**config.mk**
```make
export PLATFORM = asap7
export DESIGN_NAME = gray_quad_decoder
export DESIGN_NICKNAME = d
export VERILOG_FILES = /design/src/rtl/gray_quad_pkg.sv /design/src/rtl/gray_sync_filter.sv /design/src/rtl/gray_quad_decoder.sv
export SDC_FILE = /design/constraint.sdc
export NUM_CORES = 1
export LEC_CHECK = 0
export CAP_MARGIN = 30
export CORE_UTILIZATION = 41
export CORNER = BC
export DETAILED_ROUTE_END_ITERATION = 6
export DONT_BUFFER_PORTS = 1
export GPL_TIMING_DRIVEN = 0
export PLACE_DENSITY = 0.68
export SLEW_MARGIN = 25
export SYNTH_ARGS = -nofsm -noshare
export SYNTH_HDL_FRONTEND = slang
export SYNTH_HIERARCHICAL = 1
export SYNTH_MINIMUM_KEEP_SIZE = 0
export SYNTH_SLANG_ARGS = --single-unit
```
**constraint.sdc**
```tcl
# times in ps, capacitances in fF
create_clock -name clk -period 660 [get_ports clk]
set_clock_uncertainty 20 [all_clocks]
set_input_delay 33 -clock clk [delete_from_list [all_inputs] [get_ports clk]]
set_output_delay 33 -clock clk [all_outputs]
set_load 10 [all_outputs]
```
**src/rtl/gray_quad_pkg.sv**
```systemverilog
// Shared types and Gray-sequence helpers for the 2-bit Gray/quadrature decoder.
package gray_quad_pkg;

  typedef enum logic {
    ST_INIT  = 1'b0,
    ST_TRACK = 1'b1
  } state_t;

  typedef enum logic [1:0] {
    STEP_NONE    = 2'd0,
    STEP_UP      = 2'd1,
    STEP_DOWN    = 2'd2,
    STEP_ILLEGAL = 2'd3
  } step_t;

  localparam logic [1:0] G00 = 2'b00;
  localparam logic [1:0] G01 = 2'b01;
  localparam logic [1:0] G11 = 2'b11;
  localparam logic [1:0] G10 = 2'b10;

  function automatic logic [1:0] gray_next_up(input logic [1:0] g);
    case (g)
      G00:     return G01;
      G01:     return G11;
      G11:     return G10;
      default: return G00;
    endcase
  endfunction

  function automatic step_t gray_step(input logic [1:0] old_g, input logic [1:0] new_g);
    if (old_g == new_g) return STEP_NONE;
    // Both bits flipping cannot come from a single Gray step.
    if ((old_g ^ new_g) == 2'b11) return STEP_ILLEGAL;
    if (new_g == gray_next_up(old_g)) return STEP_UP;
    return STEP_DOWN;
  endfunction

endpackage

```
**src/rtl/gray_sync_filter.sv**
```systemverilog
// Two-flop synchronizer plus stability filter for a 2-bit asynchronous bus.
// accept is combinational: at the edge where it is high, filt takes cand.
module gray_sync_filter
  import gray_quad_pkg::*;
#(
  parameter int FILT_LEN = 2
) (
  input  logic       clk,
  input  logic       rst_n,
  input  logic [1:0] sync_in,
  input  logic       capture_any,
  output logic [1:0] filt,
  output logic [1:0] cand,
  output logic       accept
);

  localparam int CW = (FILT_LEN > 1) ? $clog2(FILT_LEN) : 1;
  localparam logic [CW-1:0] LOAD = CW'(FILT_LEN - 1);

  logic [1:0]    s1;
  logic [1:0]    s2;
  logic [CW-1:0] cnt;
  logic          armed;
  logic          pending;

  // The cycle right after reset is not counted as a hold cycle.
  assign pending = capture_any || (s2 != filt);
  assign accept  = armed && pending && (cnt == '0);
  assign cand    = s2;

  always_ff @(posedge clk) begin
    if (!rst_n) begin
      s1    <= G00;
      s2    <= G00;
      filt  <= G00;
      cnt   <= LOAD;
      armed <= 1'b0;
    end else begin
      s1    <= sync_in;
      s2    <= s1;
      armed <= 1'b1;
      if (accept) filt <= s2;
      if (!armed || (s1 != s2) || accept || !pending) cnt <= LOAD;
      else cnt <= cnt - CW'(1);
    end
  end

endmodule

```
**src/rtl/gray_quad_decoder.sv**
```systemverilog
// Gray/quadrature receive decoder: position tracking, direction and illegal-step flags.
//  state    | meaning
//  ST_INIT  | waiting for the first stable input value to seed filt
//  ST_TRACK | every acceptance is classified as up, down or illegal
module gray_quad_decoder
  import gray_quad_pkg::*;
#(
  parameter int CNT_W    = 8,
  parameter int FILT_LEN = 2
) (
  input  logic             clk,
  input  logic             rst_n,
  input  logic             f1_in,
  input  logic             f2_in,
  input  logic             clr,
  output logic [CNT_W-1:0] pos,
  output logic             dir,
  output logic             step,
  output logic             err,
  output logic             err_pulse,
  output logic             valid
);

  state_t           state, state_nxt;
  logic [1:0]       filt;
  logic [1:0]       cand;
  logic             accept;
  step_t            kind;
  logic [CNT_W-1:0] pos_nxt;
  logic             dir_nxt, step_nxt, err_nxt, err_pulse_nxt, valid_nxt;

  gray_sync_filter #(.FILT_LEN(FILT_LEN)) u_filt (
    .clk         (clk),
    .rst_n       (rst_n),
    .sync_in     ({f1_in, f2_in}),
    .capture_any (state == ST_INIT),
    .filt        (filt),
    .cand        (cand),
    .accept      (accept)
  );

  always_ff @(posedge clk) begin
    if (!rst_n) begin
      state     <= ST_INIT;
      pos       <= '0;
      dir       <= 1'b0;
      step      <= 1'b0;
      err       <= 1'b0;
      err_pulse <= 1'b0;
      valid     <= 1'b0;
    end else begin
      state     <= state_nxt;
      pos       <= pos_nxt;
      dir       <= dir_nxt;
      step      <= step_nxt;
      err       <= err_nxt;
      err_pulse <= err_pulse_nxt;
      valid     <= valid_nxt;
    end
  end

  always_comb begin
    state_nxt     = state;
    pos_nxt       = pos;
    dir_nxt       = dir;
    step_nxt      = 1'b0;
    err_nxt       = err;
    err_pulse_nxt = 1'b0;
    valid_nxt     = valid;
    kind          = gray_step(filt, cand);
    case (state)
      ST_INIT: begin
        if (accept) begin
          state_nxt = ST_TRACK;
          valid_nxt = 1'b1;
        end
      end
      ST_TRACK: begin
        if (accept) begin
          case (kind)
            STEP_UP: begin
              pos_nxt  = pos + CNT_W'(1);
              dir_nxt  = 1'b1;
              step_nxt = 1'b1;
            end
            STEP_DOWN: begin
              pos_nxt  = pos - CNT_W'(1);
              dir_nxt  = 1'b0;
              step_nxt = 1'b1;
            end
            STEP_ILLEGAL: begin
              err_nxt       = 1'b1;
              err_pulse_nxt = 1'b1;
            end
            default: ;
          endcase
        end
      end
      default: state_nxt = ST_INIT;
    endcase
    // clr beats a coincident step on pos, but a coincident illegal event keeps err set.
    if (clr) begin
      pos_nxt = '0;
      if (!err_pulse_nxt) err_nxt = 1'b0;
    end
  end

endmodule

```
==> impl_metrics.prom, run 1 <==
# TYPE chip_impl_metric gauge
chip_impl_metric{name="dpl-instance-area",unit="sq um"} 18.0
chip_impl_metric{name="fin_area",unit="sq um"} 19.0
chip_impl_metric{name="post_synth.cell_area_avg",unit="sq um"} 0.135
chip_impl_metric{name="switching_share",unit=""} 0.275
chip_impl_metric{name="num-nets-final",unit=""} 144
chip_impl_metric{name="route.detailed.vias_per_inst",unit=""} 5.71
chip_impl_metric{name="ir_drop",unit="uV"} 1360
chip_impl_metric{name="post_synth_instance_area",unit="sq um"} 16.7
chip_impl_metric{name="dp_slack",unit="ps"} 357
chip_impl_metric{name="routed_wirelength",unit="um"} 252
chip_impl_metric{name="grt.total_usage",unit=""} 0.0483
chip_impl_metric{name="cts_setup_buffers",unit=""} 0
chip_impl_metric{name="seq_area_frac_synth",unit=""} 0.385
chip_impl_metric{name="worst_pin_slew",unit="ps"} 86.1
chip_impl_metric{name="pwr-share-clk",unit=""} 0.269
chip_impl_info{name="critical_path.reg2reg.endpoint",value="pos[6]"} 1
chip_impl_metric{name="die-area",unit="sq um"} 70.1
chip_impl_metric{name="post_layout_nonfiller_instances",unit=""} 183
chip_impl_metric{name="drt_drc_violations_left",unit=""} 0
chip_impl_metric{name="placedCellCount",unit=""} 169
chip_impl_metric{name="min_period_over_period",unit=""} 0.460
chip_impl_metric{name="ys_seq_elements",unit=""} 22
chip_impl_metric{name="synth.lib_cells_used.distinct",unit=""} 26
chip_impl_info{name="setup.worst_path.start",value="u_filt/cand[0]"} 1
chip_impl_info{name="r2r-start",value="u_filt/cand[0]"} 1
chip_impl_metric{name="grt.overflow.total",unit=""} 0
chip_impl_info{name="layout_common_cells",value="22 x DFFHQNx1_ASAP7_75t_R, 21 x INVx1_ASAP7_75t_R, 13 x BUFx2_ASAP7_75t_R"} 1
chip_impl_metric{name="timing.setup.tns",unit="ps"} 0
chip_impl_metric{name="drv_cap",unit=""} 0
chip_impl_metric{name="power.share.combinational",unit=""} 0.141
chip_impl_metric{name="hold_viol_final",unit=""} 0
chip_impl_metric{name="die-height",unit="um"} 8.37
chip_impl_metric{name="vias",unit=""} 1045
chip_impl_metric{name="relative_slew_slack",unit=""} 0.731
chip_impl_info{name="cts-root-buf",value="BUFx2_ASAP7_75t_R"} 1
chip_impl_metric{name="required",unit="ps"} 669
chip_impl_info{name="tritoncts",value="built"} 1
chip_impl_info{name="final_common_cell",value="DFFHQNx1_ASAP7_75t_R"} 1
chip_impl_info{name="timing.critical_path.to",value="pos[6]"} 1
chip_impl_info{name="timing.hold.worst.class",value="input pin to flop"} 1
chip_impl_metric{name="core-area",unit="sq um"} 39.2
chip_impl_metric{name="flow.area_growth_from_synthesis",unit="%"} 14.2
chip_impl_metric{name="synth_nets",unit=""} 129
chip_impl_metric{name="intPower",unit="uW"} 64.1
chip_impl_metric{name="boundaryPins",unit=""} 18
chip_impl_metric{name="synth_top_area_share",unit=""} 0.385
chip_impl_metric{name="reg2reg_path_depth",unit=""} 9
chip_impl_metric{name="place.gp.congestion",unit=""} 0.472
chip_impl_metric{name="switching_power",unit="uW"} 24.3
chip_impl_info{name="synth.top_cells.by_area",value="DFFHQNx1_ASAP7_75t_R 39%, AND2x2_ASAP7_75t_R 6.3%, INVx1_ASAP7_75t_R 5.5%"} 1
chip_impl_info{name="endpoint_kind",value="flop"} 1
chip_impl_metric{name="p_leak",unit="nW"} 12.0
chip_impl_metric{name="fmax",unit="MHz"} 3290
chip_impl_info{name="startpoint_type",value="flop"} 1
chip_impl_metric{name="crit_fanout",unit=""} 10
chip_impl_info{name="rsz0062_at_grt",value="false"} 1
chip_impl_metric{name="pwrdens",unit="nW/um^2"} 4650
chip_impl_info{name="synth_top_area_cell",value="DFFHQNx1_ASAP7_75t_R"} 1
chip_impl_metric{name="arrival",unit="ps"} 312
chip_impl_metric{name="reg2reg_setup_slack",unit="ps"} 356
chip_impl_metric{name="grt_max_degree",unit=""} 14
chip_impl_info{name="run_status",value="finished, final reports clean"} 1
chip_impl_metric{name="finalHoldWorstSlack",unit="ps"} 6.65
chip_impl_metric{name="htreeDepth",unit=""} 1
chip_impl_metric{name="via_count_of_the_first_global_routing_pass",unit=""} 1054
chip_impl_metric{name="clock_latency_late_sink",unit="ps"} 36
chip_impl_metric{name="iteration_count_of_the_initial_detailed_routing_pass",unit=""} 2
chip_impl_metric{name="grt_pass1_wl",unit="um"} 429
chip_impl_metric{name="ys_warn_count",unit=""} 33
chip_impl_metric{name="report.final.setup_viol",unit=""} 0
chip_impl_metric{name="final_hpwl_dp",unit="um"} 188
chip_impl_metric{name="final_critical_path_setup_slack",unit="ps"} 356
chip_impl_metric{name="num_rows",unit=""} 23
chip_impl_metric{name="final_layout_size_suffix_gt1_frac",unit=""} 0.350
chip_impl_metric{name="final_report_max_slew_violation_count",unit=""} 0
chip_impl_metric{name="filler_cell_count",unit=""} 211
chip_impl_metric{name="postSynthCellCount",unit=""} 123
chip_impl_metric{name="cts_made_buffers",unit=""} 3
chip_impl_metric{name="detail-route-antenna-nets",unit=""} 0
chip_impl_metric{name="die-width",unit="um"} 8.37
chip_impl_metric{name="min_period",unit="ps"} 304
chip_impl_metric{name="placement.io_buffers",unit=""} 0
chip_impl_metric{name="cts_sinks",unit=""} 22
chip_impl_metric{name="power.sequential.fraction",unit=""} 0.590
chip_impl_info{name="worst-setup-path-type",value="flop to flop"} 1
chip_impl_metric{name="routedWlPerCell",unit="um"} 1.38
chip_impl_metric{name="cts.reportedPaths.clkPinSlew",unit="ps"} 30
chip_impl_metric{name="cts-resized-gates",unit=""} 0
chip_impl_metric{name="start_util",unit=""} 0.424
chip_impl_metric{name="diodes",unit=""} 0
chip_impl_metric{name="cts-root-to-sink-buffers",unit=""} 2
chip_impl_metric{name="drt_iter0_drc",unit=""} 47
## routing by layer
metal | global-route usage | part of all wire | wire (um)
M6 | 0 | 0 | 0
M4 | 0.0151 | 0.071 | 18
M3 | 0.0895 | 0.47 | 118
M2 | 0.108 | 0.41 | 104
M5 | 0.0260 | 0.044 | 11
M7 | 0 | 0 | 0
## Yosys cell counts
| cell | n |
|---|---|
| AOI22x1_ASAP7_75t_R | 1 |
| NAND2x1_ASAP7_75t_R | 3 |
| AND2x4_ASAP7_75t_R | 2 |
| AO21x1_ASAP7_75t_R | 3 |
| OR5x1_ASAP7_75t_R | 2 |
| OR3x1_ASAP7_75t_R | 7 |
| OAI21x1_ASAP7_75t_R | 2 |
| OA21x2_ASAP7_75t_R | 1 |
| INVx1_ASAP7_75t_R | 21 |
| XOR2x1_ASAP7_75t_R | 3 |
| NOR2x1_ASAP7_75t_R | 4 |
| OR4x2_ASAP7_75t_R | 1 |
| AND5x2_ASAP7_75t_R | 1 |
| XNOR2x1_ASAP7_75t_R | 5 |
| BUFx3_ASAP7_75t_R | 1 |
| AND3x1_ASAP7_75t_R | 5 |
| AOI21x1_ASAP7_75t_R | 5 |
| FAx1_ASAP7_75t_R | 1 |
| DFFHQNx1_ASAP7_75t_R | 22 |
| XNOR2x2_ASAP7_75t_R | 3 |
| AND5x1_ASAP7_75t_R | 4 |
| XOR2x2_ASAP7_75t_R | 4 |
| AND2x2_ASAP7_75t_R | 12 |
| OA211x2_ASAP7_75t_R | 7 |
| INVx3_ASAP7_75t_R | 2 |
| AND4x1_ASAP7_75t_R | 1 |
## worst max-delay path: stages (launching register included)
cell	delay, ps
DFFHQNx1_ASAP7_75t_R	57
INVx3_ASAP7_75t_R	13
XNOR2x2_ASAP7_75t_R	38
AND2x4_ASAP7_75t_R	23
FAx1_ASAP7_75t_R	36
AND5x1_ASAP7_75t_R	34
AND3x1_ASAP7_75t_R	18
OA211x2_ASAP7_75t_R	20
XNOR2x2_ASAP7_75t_R	20
AND2x2_ASAP7_75t_R	14
## state kept, by name (all words and copies together) (netlist names)
signal        count
u_filt/s1         2
err               1
dir               1
u_filt/armed      1
u_filt/cnt        1
u_filt/filt       2
pos               8
state             1
valid             1
step              1
u_filt/cand       2
err_pulse         1
## what timing repair did
action / in CTS / in global routing
setup endpoints to repair: 0 / 0
endpoints found under the hold margin: 16 / 0
hold buffers: 10 / 0
## stage by stage
stage / power (mW) / util
after CTS: 0.0889 / 0.485
after floorplan: 0.0641 / -
final: 0.0885 / 0.485
after detailed placement: 0.0649 / 0.459
after global routing: 0.0909 / 0.485
after global placement: 0.0648 / 0.459
## cell type report
cell class	count	area, sq um	share of cell area
buffer	1	0.0875	0.00460
clock buffer	3	0.219	0.0115
clock inverter	1	0.0729	0.00383
inverter	23	1.06	0.0560
multi-input combinational	77	9.08	0.478
sequential	22	6.42	0.337
tap	46	1.34	0.0706
timing repair buffer	10	0.729	0.0383
## power groups by stage
| stage | Combinational (mW) | Sequential, mW | Clock (mW) |
|---|---|---|---|
| final | 0.0124 | 0.0522 | 0.0238 |
| after global routing | 0.0130 | 0.0523 | 0.0256 |
| after CTS | 0.0125 | 0.0522 | 0.0242 |
| after detailed placement | 0.0108 | 0.0542 | 0 |
| after global placement | 0.0106 | 0.0541 | 0 |
| after floorplan | 0.0100 | 0.0541 | 0 |
## worst min-delay path by stage
stage	cells past startpoint	to	slack (ps)	startpoint
5_1_grt	4	u_filt/s1[0]	8	f2_in
4_1_cts	3	pos[7]	8	clr
6_report	3	pos[2]	7	clr
3_5_place_dp	0	u_filt/armed	5	rst_n
3_3_place_gp	0	u_filt/armed	5	rst_n
2_1_floorplan	0	u_filt/armed	4	rst_n
## cell families (layout without fill, tap and decap cells)
kind of cell,Yosys count,count (layout),synth area share
buf+inv,24,38,0.0692
simple gates,42,42,0.253
flops,22,22,0.385
fa+ha+maj,1,1,0.0123
xor+xnor,15,15,0.151
compound gates,19,19,0.129
No activity file was read; power rests on OpenSTA's default activity.
==> run 2, diff against run 1 <==
Settings changed: PLACE_DENSITY 0.68 to 0.7.
Clock period 660 ps to 277 ps, I/O delays scaled along.
==> impl_metrics.prom, run 2 (synthesis results as in run 1) <==
# TYPE chip_impl_metric gauge
chip_impl_info{name="startpoint_type",value="flop"} 1
chip_impl_metric{name="clock_latency_late_sink",unit="ps"} 36
chip_impl_metric{name="place.gp.congestion",unit=""} 0.462
chip_impl_metric{name="vias",unit=""} 1132
chip_impl_info{name="rsz0062_at_grt",value="true"} 1
chip_impl_metric{name="grt_use_m4",unit=""} 0.0115
chip_impl_metric{name="die-height",unit="um"} 8.37
chip_impl_metric{name="final_hpwl_dp",unit="um"} 185
chip_impl_metric{name="die-width",unit="um"} 8.37
chip_impl_metric{name="globalRoutem3Util",unit=""} 0.0988
chip_impl_info{name="timing.hold.worst.class",value="input pin to flop"} 1
chip_impl_metric{name="start_util",unit=""} 0.424
chip_impl_metric{name="relative_slew_slack",unit=""} 0.730
chip_impl_info{name="tritoncts",value="built"} 1
chip_impl_info{name="layout_common_cells",value="20 x INVx1_ASAP7_75t_R, 20 x DFFHQNx1_ASAP7_75t_R, 18 x BUFx2_ASAP7_75t_R"} 1
chip_impl_metric{name="routedWlPerCell",unit="um"} 1.33
chip_impl_metric{name="routed_wirelength",unit="um"} 264
chip_impl_metric{name="flow.area_growth_from_synthesis",unit="%"} 22.4
chip_impl_info{name="grt-busiest-layer",value="M2"} 1
chip_impl_metric{name="fin_area",unit="sq um"} 20.4
chip_impl_metric{name="grt.m2_usage",unit=""} 0.114
chip_impl_metric{name="layout.core_utilization",unit=""} 0.520
chip_impl_info{name="run_status",value="finished, final reports clean"} 1
chip_impl_metric{name="fmax",unit="MHz"} 3640
chip_impl_metric{name="arrival",unit="ps"} 283
chip_impl_metric{name="placement.io_buffers",unit=""} 0
chip_impl_metric{name="worst_pin_slew",unit="ps"} 86.3
chip_impl_metric{name="cts-root-to-sink-buffers",unit=""} 2
chip_impl_metric{name="grt_max_degree",unit=""} 14
chip_impl_metric{name="m3WireLength",unit="um"} 129
chip_impl_metric{name="largest_register_ffs",unit=""} 8
chip_impl_metric{name="boundaryPins",unit=""} 18
chip_impl_metric{name="crit_fanout",unit=""} 5
chip_impl_metric{name="cts_made_buffers",unit=""} 3
chip_impl_metric{name="min_period",unit="ps"} 274
chip_impl_info{name="cts-root-buf",value="BUFx2_ASAP7_75t_R"} 1
chip_impl_metric{name="p_leak",unit="nW"} 13.5
chip_impl_metric{name="final_layout_size_suffix_gt1_frac",unit=""} 0.438
chip_impl_metric{name="drt_drc_violations_left",unit=""} 0
chip_impl_metric{name="filler_cell_count",unit=""} 199
chip_impl_metric{name="route.detailed.vias_per_inst",unit=""} 5.69
chip_impl_metric{name="num-nets-final",unit=""} 160
chip_impl_metric{name="diodes",unit=""} 0
chip_impl_metric{name="grt_pass1_wl",unit="um"} 452
chip_impl_metric{name="grt.overflow.total",unit=""} 0
chip_impl_metric{name="dpl-instance-area",unit="sq um"} 18.0
chip_impl_metric{name="cts.reportedPaths.clkPinSlew",unit="ps"} 29
chip_impl_info{name="largest-register",value="pos"} 1
chip_impl_info{name="worst-setup-path-type",value="flop to flop"} 1
chip_impl_metric{name="wl_m4",unit="um"} 21
chip_impl_metric{name="detail-route-antenna-nets",unit=""} 0
chip_impl_metric{name="htreeDepth",unit=""} 1
chip_impl_metric{name="min_period_over_period",unit=""} 0.991
chip_impl_metric{name="required",unit="ps"} 285
chip_impl_metric{name="drt_iter0_drc",unit=""} 31
chip_impl_metric{name="grt.total_usage",unit=""} 0.0509
chip_impl_metric{name="cts_sinks",unit=""} 22
chip_impl_metric{name="ir_drop",unit="uV"} 3420
chip_impl_metric{name="drv_cap",unit=""} 0
chip_impl_metric{name="final_report_max_slew_violation_count",unit=""} 0
chip_impl_metric{name="hold_viol_final",unit=""} 0
chip_impl_metric{name="via_count_of_the_first_global_routing_pass",unit=""} 1081
chip_impl_info{name="endpoint_kind",value="flop"} 1
chip_impl_metric{name="report.final.setup_viol",unit=""} 0
chip_impl_metric{name="route.layer.m2.wl",unit="um"} 101
chip_impl_metric{name="pwrdens",unit="nW/um^2"} 10600
chip_impl_metric{name="core-area",unit="sq um"} 39.2
chip_impl_metric{name="num_rows",unit=""} 23
chip_impl_metric{name="iteration_count_of_the_initial_detailed_routing_pass",unit=""} 2
chip_impl_metric{name="die-area",unit="sq um"} 70.1
run 2: cell types whose count changed in the layout (fill, tap and decap cells not counted):
cell / before / now
INVx1_ASAP7_75t_R: 21 / 20
BUFx2_ASAP7_75t_R: 13 / 18
DFFHQNx2_ASAP7_75t_R: 0 / 2
BUFx3_ASAP7_75t_R: 1 / 12
INVx2_ASAP7_75t_R: 0 / 1
DFFHQNx1_ASAP7_75t_R: 22 / 20
run 2: path summary, 6_finish.rpt:
kind	startpoint	slack, ps	endpoint	cells past startpoint
hold reg to reg	u_filt/s1[0]	22	u_filt/cand[0]	1
setup / recovery	u_filt/cand[0]	3	pos[6]	9
setup reg to reg	u_filt/cand[0]	3	pos[6]	9
hold / removal	f1_in	2	u_filt/s1[1]	5
run 2: through the flow:
| stage | hold slack [ps] | setup TNS (ps) | power [mW] | instances | worst slack, ps |
|---|---|---|---|---|---|
| 5_1_grt | 1.81 | -4.31 | 0.222 | 199 | -4.31 |
| 3_3_place_gp | -14.5 | -23.9 | 0.155 | 169 | -19.3 |
| 3_5_place_dp | -14.4 | -27.7 | 0.155 | 169 | -21.5 |
| 4_1_cts | 1.87 | 0 | 0.215 | 195 | 2.95 |
| 6_report | 2.35 | 0 | 0.216 | 199 | 2.60 |
| 2_1_floorplan | -15.3 | -10.4 | 0.153 | 123 | -10.4 |
run 2: area by class of cell:
cell class | count | area, sq um | share of cell area
multi-input combinational | 77 | 9.08 | 0.446
sequential | 22 | 6.44 | 0.316
timing repair buffer | 26 | 2.06 | 0.101
tap | 46 | 1.34 | 0.0658
inverter | 23 | 1.08 | 0.0529
clock buffer | 3 | 0.219 | 0.0107
buffer | 1 | 0.0875 | 0.00429
clock inverter | 1 | 0.0729 | 0.00358
run 2: critical path: stages (launching register included):
cell	delay, ps
DFFHQNx2_ASAP7_75t_R	50
INVx3_ASAP7_75t_R	9
XNOR2x2_ASAP7_75t_R	31
AND2x4_ASAP7_75t_R	19
FAx1_ASAP7_75t_R	30
AND5x1_ASAP7_75t_R	34
AND3x1_ASAP7_75t_R	18
OA211x2_ASAP7_75t_R	20
XNOR2x2_ASAP7_75t_R	20
AND2x2_ASAP7_75t_R	14
run 2: report_power, final:
part / internal (mW) / switching [mW]
combinational: 0.0191 / 0.0176
clock: 0.0169 / 0.0385
sequential: 0.122 / 0.00219
total: 0.158 / 0.0583
run 2: layer usage:
layer / vias to the layer above / share of wire
M5: 0 / 0.042
M6: 0 / 0
M2: 607 / 0.38
M4: 11 / 0.080
M1: 454 / -
M7: - / 0
M3: 60 / 0.49
run 2: timing repair:
| item | CTS | global route |
|---|---|---|
| setup buffers | 7 | 4 |
| hold endpoints to repair | 22 | 0 |
| hold buffers | 15 | 0 |
| pin swaps | 2 | 2 |
| setup endpoints to repair | 2 | 1 |
| gates resized for setup | 1 | 1 |
==> run 3, diff against run 2 <==
Settings changed: ABC_AREA set to 1.
==> impl_metrics.prom, run 3 <==
# TYPE chip_impl_metric gauge
chip_impl_metric{name="route.detailed.vias_per_inst",unit=""} 5.42
chip_impl_metric{name="required",unit="ps"} 285
chip_impl_metric{name="iteration_count_of_the_initial_detailed_routing_pass",unit=""} 2
chip_impl_metric{name="die-height",unit="um"} 8.98
chip_impl_metric{name="switching_power",unit="uW"} 60.9
chip_impl_info{name="final_common_cell",value="INVx1_ASAP7_75t_R"} 1
chip_impl_metric{name="power.sequential.fraction",unit=""} 0.573
chip_impl_metric{name="num_rows",unit=""} 25
chip_impl_metric{name="pwr-share-clk",unit=""} 0.271
chip_impl_metric{name="drt_iter0_drc",unit=""} 25
chip_impl_metric{name="report.final.setup_viol",unit=""} 0
chip_impl_metric{name="flow.area_growth_from_synthesis",unit="%"} 14.2
chip_impl_info{name="cp_cell_sequence",value="INVx1, XOR2x2, NOR2x2, FAx1, INVx4, NAND3x1, NOR2x1, NOR2x1, XOR2x1, AOI21x1"} 1
chip_impl_metric{name="routed_wirelength",unit="um"} 300
chip_impl_info{name="hold_path.startpoint",value="f1_in"} 1
chip_impl_metric{name="die-width",unit="um"} 8.98
chip_impl_metric{name="placedCellCount",unit=""} 201
chip_impl_metric{name="min_period_over_period",unit=""} 0.945
chip_impl_metric{name="synthArstFlopShare",unit=""} 0
chip_impl_metric{name="die-area",unit="sq um"} 80.7
chip_impl_info{name="tritoncts",value="built"} 1
chip_impl_metric{name="largest_register_ffs",unit=""} 8
chip_impl_info{name="ys_dominant_reg_cell",value="DFFHQNx1_ASAP7_75t_R"} 1
chip_impl_info{name="cts-root-buf",value="BUFx2_ASAP7_75t_R"} 1
chip_impl_metric{name="via_count_of_the_first_global_routing_pass",unit=""} 1209
chip_impl_metric{name="post_synth.cell_area_avg",unit="sq um"} 0.132
chip_impl_metric{name="ys_seq_elements",unit=""} 22
chip_impl_metric{name="place.gp.congestion",unit=""} 0.476
chip_impl_metric{name="routedWlPerCell",unit="um"} 1.36
chip_impl_metric{name="final_hpwl_dp",unit="um"} 234
chip_impl_metric{name="core-area",unit="sq um"} 46.7
chip_impl_info{name="synth.top_cells.by_area",value="DFFHQNx1_ASAP7_75t_R 32%, XOR2x2_ASAP7_75t_R 11%, INVx1_ASAP7_75t_R 5.7%"} 1
chip_impl_metric{name="drt_drc_violations_left",unit=""} 0
chip_impl_metric{name="finalHoldWorstSlack",unit="ps"} 1.04
chip_impl_info{name="synth_top_area_cell",value="DFFHQNx1_ASAP7_75t_R"} 1
chip_impl_metric{name="grt.total_usage",unit=""} 0.0509
chip_impl_metric{name="final_report_max_slew_violation_count",unit=""} 0
chip_impl_metric{name="synth_nets",unit=""} 157
chip_impl_metric{name="switching_share",unit=""} 0.283
chip_impl_metric{name="synth_top_area_share",unit=""} 0.321
chip_impl_info{name="largest-register",value="pos"} 1
chip_impl_metric{name="cts_made_buffers",unit=""} 3
chip_impl_metric{name="p_leak",unit="nW"} 15.1
chip_impl_metric{name="relative_slew_slack",unit=""} 0.715
chip_impl_metric{name="placement.io_buffers",unit=""} 0
chip_impl_metric{name="cts_sinks",unit=""} 22
chip_impl_metric{name="min_period",unit="ps"} 262
chip_impl_metric{name="grt.overflow.total",unit=""} 0
chip_impl_metric{name="timing.setup.tns",unit="ps"} 0
chip_impl_info{name="post_synth_most_frequent_cells",value="26 x INVx1_ASAP7_75t_R, 22 x DFFHQNx1_ASAP7_75t_R, 14 x XOR2x2_ASAP7_75t_R"} 1
chip_impl_metric{name="detail-route-antenna-nets",unit=""} 0
chip_impl_metric{name="ir_drop",unit="uV"} 1930
chip_impl_info{name="rsz0062_at_grt",value="false"} 1
chip_impl_metric{name="cts.reportedPaths.clkPinSlew",unit="ps"} 31
chip_impl_metric{name="worst_pin_slew",unit="ps"} 91.1
chip_impl_metric{name="design_power_total",unit="uW"} 216
chip_impl_info{name="crit_path_top_delay_cell",value="DFFHQNx1_ASAP7_75t_R"} 1
chip_impl_info{name="run_status",value="finished, final reports clean"} 1
chip_impl_metric{name="hold_viol_final",unit=""} 0
chip_impl_metric{name="cts_setup_buffers",unit=""} 0
chip_impl_info{name="timing.hold.worst.class",value="input pin to flop"} 1
chip_impl_metric{name="final_layout_size_suffix_gt1_frac",unit=""} 0.341
chip_impl_metric{name="pwrdens",unit="nW/um^2"} 9440
chip_impl_metric{name="intPower",unit="uW"} 155
chip_impl_metric{name="grt_max_degree",unit=""} 14
chip_impl_metric{name="cts-root-to-sink-buffers",unit=""} 2
chip_impl_metric{name="grt_pass1_wl",unit="um"} 515
chip_impl_metric{name="arrival",unit="ps"} 270
chip_impl_metric{name="filler_cell_count",unit=""} 237
chip_impl_metric{name="start_util",unit=""} 0.428
chip_impl_metric{name="min_delay_path_depth",unit=""} 5
chip_impl_info{name="setup.worst_path.start",value="u_filt/cand[0]"} 1
chip_impl_metric{name="power.share.combinational",unit=""} 0.157
chip_impl_info{name="r2r-start",value="u_filt/cand[0]"} 1
chip_impl_metric{name="seq_area_frac_synth",unit=""} 0.321
chip_impl_metric{name="vias",unit=""} 1192
chip_impl_metric{name="postSynthCellCount",unit=""} 151
chip_impl_metric{name="fin_area",unit="sq um"} 22.8
chip_impl_metric{name="crit_fanout",unit=""} 4
chip_impl_metric{name="max_stage_delay",unit="ps"} 54
chip_impl_metric{name="ys_warn_count",unit=""} 33
chip_impl_info{name="startpoint_type",value="flop"} 1
chip_impl_metric{name="boundaryPins",unit=""} 18
chip_impl_info{name="endpoint_kind",value="flop"} 1
chip_impl_info{name="layout_common_cells",value="26 x INVx1_ASAP7_75t_R, 22 x DFFHQNx1_ASAP7_75t_R, 18 x BUFx2_ASAP7_75t_R"} 1
chip_impl_info{name="yosysMostFrequentCell",value="INVx1_ASAP7_75t_R"} 1
chip_impl_metric{name="num-nets-final",unit=""} 177
chip_impl_metric{name="fmax",unit="MHz"} 3820
chip_impl_metric{name="drv_cap",unit=""} 0
chip_impl_metric{name="post_synth_instance_area",unit="sq um"} 20.0
chip_impl_info{name="crit_top_cell",value="NOR2x1_ASAP7_75t_R"} 1
chip_impl_metric{name="reg2reg_path_depth",unit=""} 10
chip_impl_metric{name="htreeDepth",unit=""} 1
chip_impl_metric{name="dpl-instance-area",unit="sq um"} 21.4
chip_impl_metric{name="diodes",unit=""} 0
chip_impl_metric{name="synth.lib_cells_used.distinct",unit=""} 29
chip_impl_metric{name="clock_latency_late_sink",unit="ps"} 37
chip_impl_metric{name="post_layout_nonfiller_instances",unit=""} 220
chip_impl_info{name="worst-setup-path-type",value="flop to flop"} 1
[run 3: cell count changes in the layout (fill, tap and decap cells not counted), moves of 5 or more]
cell	before	now
NAND3x1_ASAP7_75t_R	0	5
XOR2x2_ASAP7_75t_R	4	14
BUFx3_ASAP7_75t_R	12	0
AO21x1_ASAP7_75t_R	3	8
OA21x2_ASAP7_75t_R	1	11
AND2x2_ASAP7_75t_R	12	5
OR3x1_ASAP7_75t_R	7	1
OA211x2_ASAP7_75t_R	7	0
OAI21x1_ASAP7_75t_R	2	8
NAND2x1_ASAP7_75t_R	3	10
NOR2x1_ASAP7_75t_R	4	11
INVx1_ASAP7_75t_R	20	26
[run 3: critical path: cells and delay by family, from the launching register on]
kind	cells	cell delay, ps
simple gates	4	54
xor+xnor	2	48
flops	1	54
compound gates	1	9
buf+inv	2	39
fa+ha+maj	1	27
[run 3: cell type report]
| cell class | count | area, sq um | area share |
|---|---|---|---|
| timing repair buffer | 15 | 1.09 | 0.0479 |
| clock buffer | 3 | 0.219 | 0.00958 |
| buffer | 2 | 0.408 | 0.0179 |
| sequential | 22 | 6.42 | 0.281 |
| multi-input combinational | 98 | 11.7 | 0.514 |
| inverter | 29 | 1.43 | 0.0626 |
| clock inverter | 1 | 0.0729 | 0.00319 |
| tap | 50 | 1.46 | 0.0639 |
[run 3: logic make-up (layout without fill, tap and decap cells)]
| logic type | after synthesis | in the layout | synth area share |
|---|---|---|---|
| buf+inv | 31 | 50 | 0.0919 |
| compound gates | 36 | 36 | 0.191 |
| xor+xnor | 23 | 23 | 0.190 |
| flops | 22 | 22 | 0.321 |
| fa+ha+maj | 1 | 1 | 0.0102 |
| simple gates | 38 | 38 | 0.195 |
[run 3: worst paths after layout]
path | to | slack, ps
max | pos[6] | 15
min | u_filt/s1[1] | 1
max reg2reg | pos[6] | 15
min reg2reg | u_filt/cand[0] | 20
[run 3: per-layer routing]
layer	GRT usage	up-vias	wire, um
M3	0.102	47	145
M7	0	-	0
M4	0.0189	8	29
M5	0.0170	0	8
M2	0.109	643	117
M1	-	494	-
M6	0	0	0
[run 3: power groups by stage]
stage	registers (mW)	logic (mW)	clock network, mW
3_3_place_gp	0.128	0.0283	0
5_1_grt	0.124	0.0352	0.0629
4_1_cts	0.123	0.0339	0.0600
2_1_floorplan	0.128	0.0269	0
6_report	0.123	0.0338	0.0584
3_5_place_dp	0.128	0.0287	0
[run 3: what timing repair did]
action	4_1_cts	5_1_grt
hold buffers	15	0
hold endpoints to repair	22	0
gates resized for setup	0	0
[run 3: stage by stage]
step | util | setup slack [ps]
after CTS | 0.489 | 16.1
after detailed placement | 0.460 | 15.7
after global placement | 0.460 | 19.9
after floorplan | - | 29.5
final | 0.489 | 15.2
after global routing | 0.489 | 5.50
